===== config.mk =====
export PLATFORM = ihp-sg13g2
export DESIGN_NAME = vga_timing_gen
export DESIGN_NICKNAME = d
export VERILOG_FILES = /design/src/rtl/vga_pkg.sv /design/src/rtl/vga_axis_counter.sv /design/src/rtl/vga_timing_gen.sv
export SDC_FILE = /design/constraint.sdc
export NUM_CORES = 1
export LEC_CHECK = 0
export BUFFER_PORTS_ARGS = -buffer_cell sg13g2_buf_2
export CAP_MARGIN = 10
export CORE_ASPECT_RATIO = 0.9
export CORE_UTILIZATION = 40
export CTS_CLUSTER_SIZE = 7
export DETAILED_ROUTE_END_ITERATION = 10
export PLACE_DENSITY_LB_ADDON = 0.3
export SLEW_MARGIN = 15
export SYNTH_ARGS = -nofsm -noshare
export SYNTH_HDL_FRONTEND = slang
export SYNTH_SLANG_ARGS = --single-unit

===== constraint.sdc =====
create_clock -name vga_clk -period 1.7 [get_ports vga_clk]
set_input_delay 0.34 -clock vga_clk [delete_from_list [all_inputs] [get_ports vga_clk]]
set_output_delay 0.34 -clock vga_clk [all_outputs]
set_load 0.02 [all_outputs]

===== src/rtl/vga_pkg.sv =====
// Shared types and default 640x480@60 timing for the VGA raster generator.
package vga_pkg;

  typedef logic [9:0] coord_t;

  localparam int DEF_H_VISIBLE = 640;
  localparam int DEF_H_FRONT   = 16;
  localparam int DEF_H_SYNC    = 96;
  localparam int DEF_H_BACK    = 48;
  localparam int DEF_V_VISIBLE = 480;
  localparam int DEF_V_FRONT   = 10;
  localparam int DEF_V_SYNC    = 2;
  localparam int DEF_V_BACK    = 33;

  localparam int H_TOTAL      = DEF_H_VISIBLE + DEF_H_FRONT + DEF_H_SYNC + DEF_H_BACK;
  localparam int V_TOTAL      = DEF_V_VISIBLE + DEF_V_FRONT + DEF_V_SYNC + DEF_V_BACK;
  localparam int H_SYNC_START = DEF_H_VISIBLE + DEF_H_FRONT;
  localparam int H_SYNC_END   = H_SYNC_START + DEF_H_SYNC;
  localparam int V_SYNC_START = DEF_V_VISIBLE + DEF_V_FRONT;
  localparam int V_SYNC_END   = V_SYNC_START + DEF_V_SYNC;

  // Half-open window test [lo, hi) used for the sync pulse decodes.
  function automatic logic in_window(input coord_t pos, input coord_t lo, input coord_t hi);
    return (pos >= lo) && (pos < hi);
  endfunction

endpackage


===== src/rtl/vga_axis_counter.sv =====
// One raster axis: counts 0..tc_i when enabled and wraps to 0.
// cnt_nxt_o exposes the value the counter will hold after the next edge so
// the parent can register its decodes in step with the count.
module vga_axis_counter
  import vga_pkg::*;
(
  input  logic   clk_i,
  input  logic   rst_i,
  input  logic   en_i,
  input  coord_t tc_i,
  output coord_t cnt_o,
  output coord_t cnt_nxt_o,
  output logic   wrap_o
);

  coord_t cnt_q, cnt_d;

  assign wrap_o    = en_i && (cnt_q == tc_i);
  assign cnt_o     = cnt_q;
  assign cnt_nxt_o = cnt_d;

  // Next count: wrap at terminal count, otherwise advance when enabled.
  always_comb begin
    cnt_d = cnt_q;
    if (wrap_o) begin
      cnt_d = '0;
    end else if (en_i) begin
      cnt_d = cnt_q + 10'd1;
    end
  end

  // Count register with synchronous reset.
  always_ff @(posedge clk_i) begin
    if (rst_i) begin
      cnt_q <= '0;
    end else begin
      cnt_q <= cnt_d;
    end
  end

endmodule


===== src/rtl/vga_timing_gen.sv =====
// VGA raster timing generator: pixel/line counters, registered blank/sync
// and line/frame pulses, completed-frame counter.
// Optional build macro VGA_PIPE_ALIGN_EN delays hs/vs by one cycle so they
// line up with RGB that downstream renderers register one cycle late.
module vga_timing_gen
  import vga_pkg::*;
#(
  parameter int H_VISIBLE = DEF_H_VISIBLE,
  parameter int H_FRONT   = DEF_H_FRONT,
  parameter int H_SYNC    = DEF_H_SYNC,
  parameter int H_BACK    = DEF_H_BACK,
  parameter int V_VISIBLE = DEF_V_VISIBLE,
  parameter int V_FRONT   = DEF_V_FRONT,
  parameter int V_SYNC    = DEF_V_SYNC,
  parameter int V_BACK    = DEF_V_BACK
)(
  input  logic        vga_clk,
  input  logic        reset,
  output logic [9:0]  DrawX,
  output logic [9:0]  DrawY,
  output logic        blank,
  output logic        hs,
  output logic        vs,
  output logic        line_start,
  output logic        frame_start,
  output logic [15:0] frame_count
);

  localparam coord_t H_LAST    = coord_t'(H_VISIBLE + H_FRONT + H_SYNC + H_BACK - 1);
  localparam coord_t V_LAST    = coord_t'(V_VISIBLE + V_FRONT + V_SYNC + V_BACK - 1);
  localparam coord_t H_VIS_END = coord_t'(H_VISIBLE);
  localparam coord_t V_VIS_END = coord_t'(V_VISIBLE);
  localparam coord_t HS_START  = coord_t'(H_VISIBLE + H_FRONT);
  localparam coord_t HS_END    = coord_t'(H_VISIBLE + H_FRONT + H_SYNC);
  localparam coord_t VS_START  = coord_t'(V_VISIBLE + V_FRONT);
  localparam coord_t VS_END    = coord_t'(V_VISIBLE + V_FRONT + V_SYNC);

  coord_t hc, hc_nxt, vc, vc_nxt;
  logic   h_wrap, v_wrap;

  logic        hs_q, hs_d;
  logic        vs_q, vs_d;
  logic        blank_q, blank_d;
  logic        line_start_q, line_start_d;
  logic        frame_start_q, frame_start_d;
  logic [15:0] frame_count_q, frame_count_d;

  vga_axis_counter u_hcnt (
    .clk_i     (vga_clk),
    .rst_i     (reset),
    .en_i      (1'b1),
    .tc_i      (H_LAST),
    .cnt_o     (hc),
    .cnt_nxt_o (hc_nxt),
    .wrap_o    (h_wrap)
  );

  vga_axis_counter u_vcnt (
    .clk_i     (vga_clk),
    .rst_i     (reset),
    .en_i      (h_wrap),
    .tc_i      (V_LAST),
    .cnt_o     (vc),
    .cnt_nxt_o (vc_nxt),
    .wrap_o    (v_wrap)
  );

  // Decode the upcoming position so registered outputs match DrawX/DrawY.
  always_comb begin
    hs_d          = ~in_window(hc_nxt, HS_START, HS_END);
    vs_d          = ~in_window(vc_nxt, VS_START, VS_END);
    blank_d       = (hc_nxt < H_VIS_END) && (vc_nxt < V_VIS_END);
    line_start_d  = (hc_nxt == '0);
    frame_start_d = (hc_nxt == '0) && (vc_nxt == '0);
    frame_count_d = frame_count_q;
    if (v_wrap) begin
      frame_count_d = frame_count_q + 16'd1;
    end
  end

  // Output registers; reset parks sync inactive and suppresses pulses.
  always_ff @(posedge vga_clk) begin
    if (reset) begin
      hs_q          <= 1'b1;
      vs_q          <= 1'b1;
      blank_q       <= 1'b0;
      line_start_q  <= 1'b0;
      frame_start_q <= 1'b0;
      frame_count_q <= '0;
    end else begin
      hs_q          <= hs_d;
      vs_q          <= vs_d;
      blank_q       <= blank_d;
      line_start_q  <= line_start_d;
      frame_start_q <= frame_start_d;
      frame_count_q <= frame_count_d;
    end
  end

`ifdef VGA_PIPE_ALIGN_EN
  logic hs_pipe_q, vs_pipe_q;

  // Extra sync stage to match the renderers' one-cycle RGB latency.
  always_ff @(posedge vga_clk) begin
    if (reset) begin
      hs_pipe_q <= 1'b1;
      vs_pipe_q <= 1'b1;
    end else begin
      hs_pipe_q <= hs_q;
      vs_pipe_q <= vs_q;
    end
  end

  assign hs = hs_pipe_q;
  assign vs = vs_pipe_q;
`else
  assign hs = hs_q;
  assign vs = vs_q;
`endif

  assign DrawX       = hc;
  assign DrawY       = vc;
  assign blank       = blank_q;
  assign line_start  = line_start_q;
  assign frame_start = frame_start_q;
  assign frame_count = frame_count_q;

endmodule

===== ihp-sg13g2_excerpts/config.mk =====
# From ihp-sg13g2/config.mk (excerpt)
# A value set with ?= is a default, which the design's own settings replace.
export DONT_USE_CELLS += \
sg13g2_lgcp_1 \
sg13g2_sighold \
sg13g2_slgcp_1 \
sg13g2_dfrbp_2
export MIN_ROUTING_LAYER    ?= Metal2
export MAX_ROUTING_LAYER    ?= Metal5

===== ihp-sg13g2_excerpts/tech.lef =====
# From ihp-sg13g2/lef/sg13g2_tech.lef (excerpt)
LAYER Metal1
  TYPE ROUTING ;
  DIRECTION HORIZONTAL ;
  PITCH 0.42 ;
  WIDTH 0.16 ;
END Metal1
LAYER Metal2
  TYPE ROUTING ;
  DIRECTION VERTICAL ;
  PITCH 0.48 ;
  WIDTH 0.20 ;
END Metal2
LAYER Metal3
  TYPE ROUTING ;
  DIRECTION HORIZONTAL ;
  PITCH 0.42 ;
  WIDTH 0.20 ;
END Metal3
LAYER Metal4
  TYPE ROUTING ;
  DIRECTION VERTICAL ;
  PITCH 0.48 ;
  WIDTH 0.20 ;
END Metal4
LAYER Metal5
  TYPE ROUTING ;
  DIRECTION HORIZONTAL ;
  PITCH 0.42 ;
  WIDTH 0.20 ;
END Metal5
# From ihp-sg13g2/lef/sg13g2_stdcell.lef (excerpt)
SITE CoreSite
  CLASS CORE ;
  SIZE 0.48 BY 3.78 ;
END CoreSite

===== ihp-sg13g2_excerpts/setRC.tcl =====
# From ihp-sg13g2/setRC.tcl (excerpt)
# Resistance in kohm and capacitance in pF, per um of wire. Final timing uses extracted values instead.
set_layer_rc -layer Metal2 -resistance 2.53519E-03 -capacitance 1.69121E-04
set_layer_rc -layer Metal3 -resistance 1.54329E-03 -capacitance 1.82832E-04
set_layer_rc -layer Metal4 -resistance 6.31424E-04 -capacitance 1.66454E-04
set_layer_rc -layer Metal5 -resistance 6.84051E-04 -capacitance 8.57431E-05
set_wire_rc -signal -resistance 2.07259E-03 -capacitance 1.73072E-04
set_wire_rc -clock -resistance 2.48603E-03 -capacitance 1.44812E-04

===== ihp-sg13g2_excerpts/cells.lib =====
/* Parts of the Liberty data used for synthesis and timing (excerpt, values as in the source). It
   holds, for a selection of cell families, the type with the most total area after synthesis. Some
   cells of the worst setup path after layout are included. Delay tables are given for some arcs of
   that path, cut to the rows and columns near its slews and loads. Other cells, attributes and
   tables are omitted. */
/* ihp-sg13g2/lib/sg13g2_stdcell_typ_1p20V_25C.lib */
library (sg13g2_stdcell_typ_1p20V_25C) {
  delay_model : table_lookup;
  capacitive_load_unit (1,pf);
  leakage_power_unit : "1pW";
  time_unit : "1ns";
  voltage_unit : "1V";
  nom_temperature : 25;
  nom_voltage : 1.2;
  operating_conditions (sg13g2_stdcell_typ_1p20V_25C) {
    process : 1;
    temperature : 25;
    voltage : 1.2;
  }
  lu_table_template (TIMING_DELAY_7x7ds1) {
    variable_1 : input_net_transition;
    variable_2 : total_output_net_capacitance;
  }
  cell (sg13g2_a21oi_1) {
    area : 9.072;
    pin (Y) {
      direction : "output";
      function : "!((A1*A2)+B1)";
      timing () {
        related_pin : "A2";
        timing_sense : negative_unate;
        timing_type : combinational;
        cell_rise (TIMING_DELAY_7x7ds1) {
          index_1 ("0.0186, 0.0966, 0.174");
          index_2 ("0.001, 0.0234");
          values ( \
            "0.0549455, 0.186451", \
            "0.0831245, 0.219637", \
            "0.100136, 0.247476" \
          );
        }
      }
    }
    pin (A1) {
      direction : "input";
      capacitance : 0.00301392;
    }
    pin (A2) {
      direction : "input";
      capacitance : 0.00304949;
    }
    pin (B1) {
      direction : "input";
      capacitance : 0.00287829;
    }
  }
  cell (sg13g2_dfrbpq_1) {
    area : 48.9888;
    cell_leakage_power : 510.516;
    pin (Q) {
      direction : "output";
      function : "IQ";
      timing () {
        related_pin : "CLK";
        timing_sense : non_unate;
        timing_type : rising_edge;
        cell_rise (TIMING_DELAY_7x7ds1) {
          index_1 ("0.0186, 0.0966");
          index_2 ("0.0234, 0.039");
          values ( \
            "0.221556, 0.264872", \
            "0.259702, 0.303134" \
          );
        }
      }
    }
    pin (CLK) {
      direction : "input";
      capacitance : 0.00276968;
    }
    pin (D) {
      direction : "input";
      capacitance : 0.00141962;
    }
    pin (RESET_B) {
      direction : "input";
      capacitance : 0.00508666;
    }
    ff (IQ,IQN) {
      clear : "RESET_B'";
      clocked_on : "CLK";
      next_state : "D";
    }
  }
  cell (sg13g2_nand3_1) {
    area : 9.072;
    cell_leakage_power : 87.1848;
    pin (Y) {
      direction : "output";
      function : "!(A*B*C)";
    }
    pin (A) {
      direction : "input";
      capacitance : 0.00287977;
    }
    pin (B) {
      direction : "input";
      capacitance : 0.00300949;
    }
    pin (C) {
      direction : "input";
      capacitance : 0.00297917;
    }
  }
  cell (sg13g2_nand4_1) {
    area : 10.8864;
    pin (Y) {
      direction : "output";
      function : "!(A*B*C*D)";
      timing () {
        related_pin : "C";
        timing_sense : negative_unate;
        timing_type : combinational;
        cell_fall (TIMING_DELAY_7x7ds1) {
          index_1 ("0.0186, 0.0966, 0.174");
          index_2 ("0.001, 0.0234, 0.039");
          values ( \
            "0.0791897, 0.257114, 0.379621", \
            "0.10484, 0.287102, 0.410026", \
            "0.122763, 0.31317, 0.436788" \
          );
        }
      }
    }
    pin (A) {
      direction : "input";
      capacitance : 0.00287103;
    }
    pin (B) {
      direction : "input";
      capacitance : 0.00301034;
    }
    pin (C) {
      direction : "input";
      capacitance : 0.00302907;
    }
    pin (D) {
      direction : "input";
      capacitance : 0.00299934;
    }
  }
  cell (sg13g2_nor2_1) {
    area : 7.2576;
    cell_leakage_power : 82.9235;
    pin (Y) {
      direction : "output";
      function : "!(A+B)";
    }
    pin (A) {
      direction : "input";
      capacitance : 0.00304068;
    }
    pin (B) {
      direction : "input";
      capacitance : 0.00291906;
    }
  }
  cell (sg13g2_or2_1) {
    area : 9.072;
    pin (X) {
      direction : "output";
      function : "(A+B)";
      timing () {
        related_pin : "B";
        timing_sense : positive_unate;
        timing_type : combinational;
        cell_fall (TIMING_DELAY_7x7ds1) {
          index_1 ("0.174, 0.3294");
          index_2 ("0.001, 0.0234, 0.039");
          values ( \
            "0.140645, 0.207804, 0.244218", \
            "0.173712, 0.24389, 0.280525" \
          );
        }
      }
    }
    pin (A) {
      direction : "input";
      capacitance : 0.00246875;
    }
    pin (B) {
      direction : "input";
      capacitance : 0.00229712;
    }
  }
  cell (sg13g2_xnor2_1) {
    area : 14.5152;
    cell_leakage_power : 194.767;
    pin (Y) {
      direction : "output";
      function : "!(A^B)";
    }
    pin (A) {
      direction : "input";
      capacitance : 0.00562179;
    }
    pin (B) {
      direction : "input";
      capacitance : 0.00508831;
    }
  }
}

The excerpt's cells in the synthesized netlist
Instances and area: dfrbpq_1 (count 41, total area 2008.5 um^2); nor2_1 (count 36, total area 261.3 um^2); xnor2_1 (count 13, total area 188.7 um^2); nand3_1 (count 16, total area 145.2 um^2); a21oi_1 (count 11, total area 99.8 um^2); nand4_1 (count 9, total area 98.0 um^2); or2_1 (count 3, total area 27.2 um^2); other types (27) (count 115, total area 1342.6 um^2); total (count 244, total area 4171.3 um^2).

Cell delays on the worst setup path of the routed design
With extracted wires. A load is pins plus wire; the timer also models wire resistance, so a delay can differ from the table's value at that load.

Path kind: flip-flop to flip-flop. Launch clock arrival: 0.2270 ns.

Arc by arc: dfrbpq_1 (arc CLK to Q, transitions rise to rise, input wire delay 0.0000 ns, input transition 0.0448 ns, fanout 7, output load 0.0323 pF, arc delay 0.2588 ns); and4_1 (arc C to X, transitions rise to rise, input wire delay 0.0002 ns, input transition 0.1362 ns, fanout 5, output load 0.0246 pF, arc delay 0.2624 ns); nand4_1 (arc C to Y, transitions rise to fall, input wire delay 0.0006 ns, input transition 0.1183 ns, fanout 4, output load 0.0217 pF, arc delay 0.2804 ns); or2_1 (arc B to X, transitions fall to fall, input wire delay 0.0003 ns, input transition 0.2762 ns, fanout 4, output load 0.0144 pF, arc delay 0.2037 ns); buf_1 (arc A to X, transitions fall to fall, input wire delay 0.0001 ns, input transition 0.0662 ns, fanout 6, output load 0.0268 pF, arc delay 0.1360 ns); or3_1 (arc C to X, transitions fall to fall, input wire delay 0.0002 ns, input transition 0.0890 ns, fanout 1, output load 0.0058 pF, arc delay 0.1546 ns); a21oi_1 (arc A2 to Y, transitions fall to rise, input wire delay 0.0001 ns, input transition 0.0416 ns, fanout 1, output load 0.0032 pF, arc delay 0.0762 ns).

Data arrival time: 1.6006 ns. Required time: 1.8032 ns. Setup slack: 0.2026 ns.

==> impl_results.md <==
* Crit path largest cell delay at 0.28 ns
* Clock root buffer: buf_4
* Post-DP HPWL at 5.85 mm
* Power per standard cell area at 363 nW/µm²
* DR WL/cell at 21.4 µm
* Worst path cell trace: and4_1 > nand4_1 > or2_1 > buf_1 > or3_1 > a21oi_1
* WL Metal4 at 130 µm
* Share of cells above drive strength 1 at 16.9%
* Antenna diodes at 0
* Worst EP arrival at 1.60 ns
* Clock skew at 0.00500 ns
* Routed WL at 7.48 mm
* Fin crit period at 1.50 ns
* Yosys top cell by area: dfrbpq_1
* Top-count cell post-synth: dfrbpq_1
* CTS tree: built
* Clock latency on the worst-skew pair at 0.23 ns
* Vias in the first global route at 2010
* Syn. warnings at 1
* Setup Crit Path Kind: reg -> reg
* Delay-heaviest family, CP: simple AND/OR/NAND/NOR gates
* Worst setup EP type: flop
* Share of Yosys cell area claimed by the top area cell type at 48.2%
* Tap Count at 0
* Worst Hold Class: in -> reg
* Post-Synthesis Cells at 244
* Slew @ Worst Pin at 0.304 ns
* Nature of the critical path startpoint: flop
* Post-synthesis cell type count at 34
* Status: completed
* Die area at 18800 µm²
* Crit path required time at 1.80 ns
* Syn Area/Cell at 17.1 µm²
* Total number of vias at 1882
* RSZ-0062 raised after global routing: false
* Crit Path Max Fanout at 7
* Global route overflow at 0
* I/O pin count at 43
* Tcrit/Tclk final at 88.1%
* Starting density of the core at 41.2%
* Final antenna-violating net count at 0
* Highest clock rate at 668 MHz
* CTS Buf Count at 9
* Vias/cell at 5.39
* Core area at 10100 µm²
* DRT Metal2 WL at 3.98 mm
* DRC at 0
* Final setup fails at 0
* Post-CTS setup buffers at 0
* Setup TNS at 0 ns
* Slew headroom at 87.9%
* Top FF cell, synth: dfrbpq_1
* First-pass detailed-route iteration total at 4
* Final Hold Vio Count at 0
* Leakage Power at 0.335 µW
* Max-fanout violation count at 0
* Wire length on Metal3 at 3.38 mm
* Maximum level of the CTS H-tree at 3
* Net total in the final layout at 346
* Slowest CP cell: nand4_1
* Clk slew on worst S/H paths at 0.05 ns
* Pin count of the biggest net entering global routing at 9
* Initial antenna violation count at 0
* Initial DRC count at 89
* IO buf count at 42
* Commonest cells in the netlist: dfrbpq_1 (41), nor2_1 (36), nand3_1 (16)
* CTS max path bufs at 2
* Rows at 25
* DP Area at 4730 µm²
* Design Area, Final at 4930 µm²
* Final Max Slew Viols at 0
* Seq cells post-synth at 41
* First-pass GRT wire length at 12.0 mm
* Die width at 143 µm
* Buf/Inv on CP at 1
* Global-route usage over all layers at 5.69%
* Max_cap viols at 0
* CTS-repair resized insts at 0
* Placer Congestion at 0.486
* Syn Std Cell Area at 4170 µm²
* Register area share after synthesis at 48.2%
* # hold bufs at CTS at 0
* Peak supply drop at 3.56 mV
* Synthesis-to-layout area growth at 18.2%
* Sink Count at 41
* Chip Height at 132 µm
* Synth area leaders: dfrbpq_1 (48%), nor2_1 (6.3%), xnor2_1 (4.5%)
## worst reg2reg max path, stage delays in order (launching register included)
cell,delay (ns)
dfrbpq_1,0.26
and4_1,0.26
nand4_1,0.28
or2_1,0.20
buf_1,0.14
or3_1,0.15
a21oi_1,0.08
## worst paths after layout
path / cells past startpoint / to / slack [ns] / startpoint
setup / recovery: 6 / frame_count[4] / 0.20 / u_hcnt.cnt_o[0]
hold / removal: 2 / u_vcnt.cnt_o[8] / 0.32 / reset
setup reg to reg: 6 / frame_count[4] / 0.20 / u_hcnt.cnt_o[0]
hold reg to reg: 2 / frame_count[14] / 0.34 / frame_count[14]
## cell families after synthesis
kind of cell / share of synthesized area (%)
compound gates: 5.26
xor+xnor: 7.31
buf+inv: 6.66
flops: 48.2
mux: 3.04
other cells: 0.174
simple gates: 29.4
## through the flow
step | hold slack (ns) | instances | power, µW | setup slack [ns] | util [%]
4_1_cts | 0.309 | 346 | 1800 | 0.105 | 48.4
3_5_place_dp | 0.328 | 330 | 1360 | 0.126 | 46.8
2_1_floorplan | 0.358 | 284 | 1350 | 0.302 | -
3_3_place_gp | 0.318 | 330 | 1360 | 0.120 | 46.8
5_1_grt | 0.305 | 349 | 1850 | 0.0294 | 48.7
6_report | 0.317 | 349 | 1790 | 0.203 | 48.7
## area by class of cell
type | instances | area (µm²)
Inverter | 8 | 43.5
Clock inverter | 7 | 38.1
Multi-Input combinational cell | 181 | 1880
Fill cell | 630 | 5190
Timing Repair Buffer | 62 | 533
Sequential cell | 41 | 2010
Clock buffer | 9 | 131
Tie cell | 41 | 298
## layer usage
layer   global-route usage [%]  up-vias  part of all wire [%]
Metal4                       0        0                   1.7
Metal2                    13.5      835                    53
Metal3                    9.57       15                    45
Metal5                       0        -                     0
Metal1                       -     1032                     -
## state kept, by name (all words and copies together) (netlist names)
name          cells
u_vcnt.cnt_o     10
u_hcnt.cnt_o     10
vs                1
line_start        1
frame_count      16
frame_start       1
hs                1
blank             1
## cell usage in the layout (no fill, tap or decap), types with 4 or more instances in the layout
cell | Yosys | layout
nand3_1 | 16 | 16
xor2_1 | 8 | 8
tiehi | 1 | 41
mux2_1 | 7 | 7
a21oi_1 | 11 | 11
nand4_1 | 9 | 9
nand2_1 | 14 | 14
xnor2_1 | 13 | 13
nor2b_1 | 10 | 10
o21ai_1 | 9 | 9
nor4_1 | 6 | 6
buf_2 | 1 | 42
inv_1 | 8 | 15
nor2_1 | 36 | 36
or3_1 | 5 | 5
buf_1 | 4 | 19
and2_1 | 4 | 4
dfrbpq_1 | 41 | 41
or4_1 | 4 | 4
buf_4 | 4 | 10
nor3_1 | 8 | 8
## power breakdown
part / internal [µW] / switching, µW / total, µW
logic: 9.96 / 29.6 / 39.6
registers: 1300 / 5.72 / 1310
clock network: 207 / 237 / 444
total: 1520 / 272 / 1790
Power figures use the tool's default switching activity.
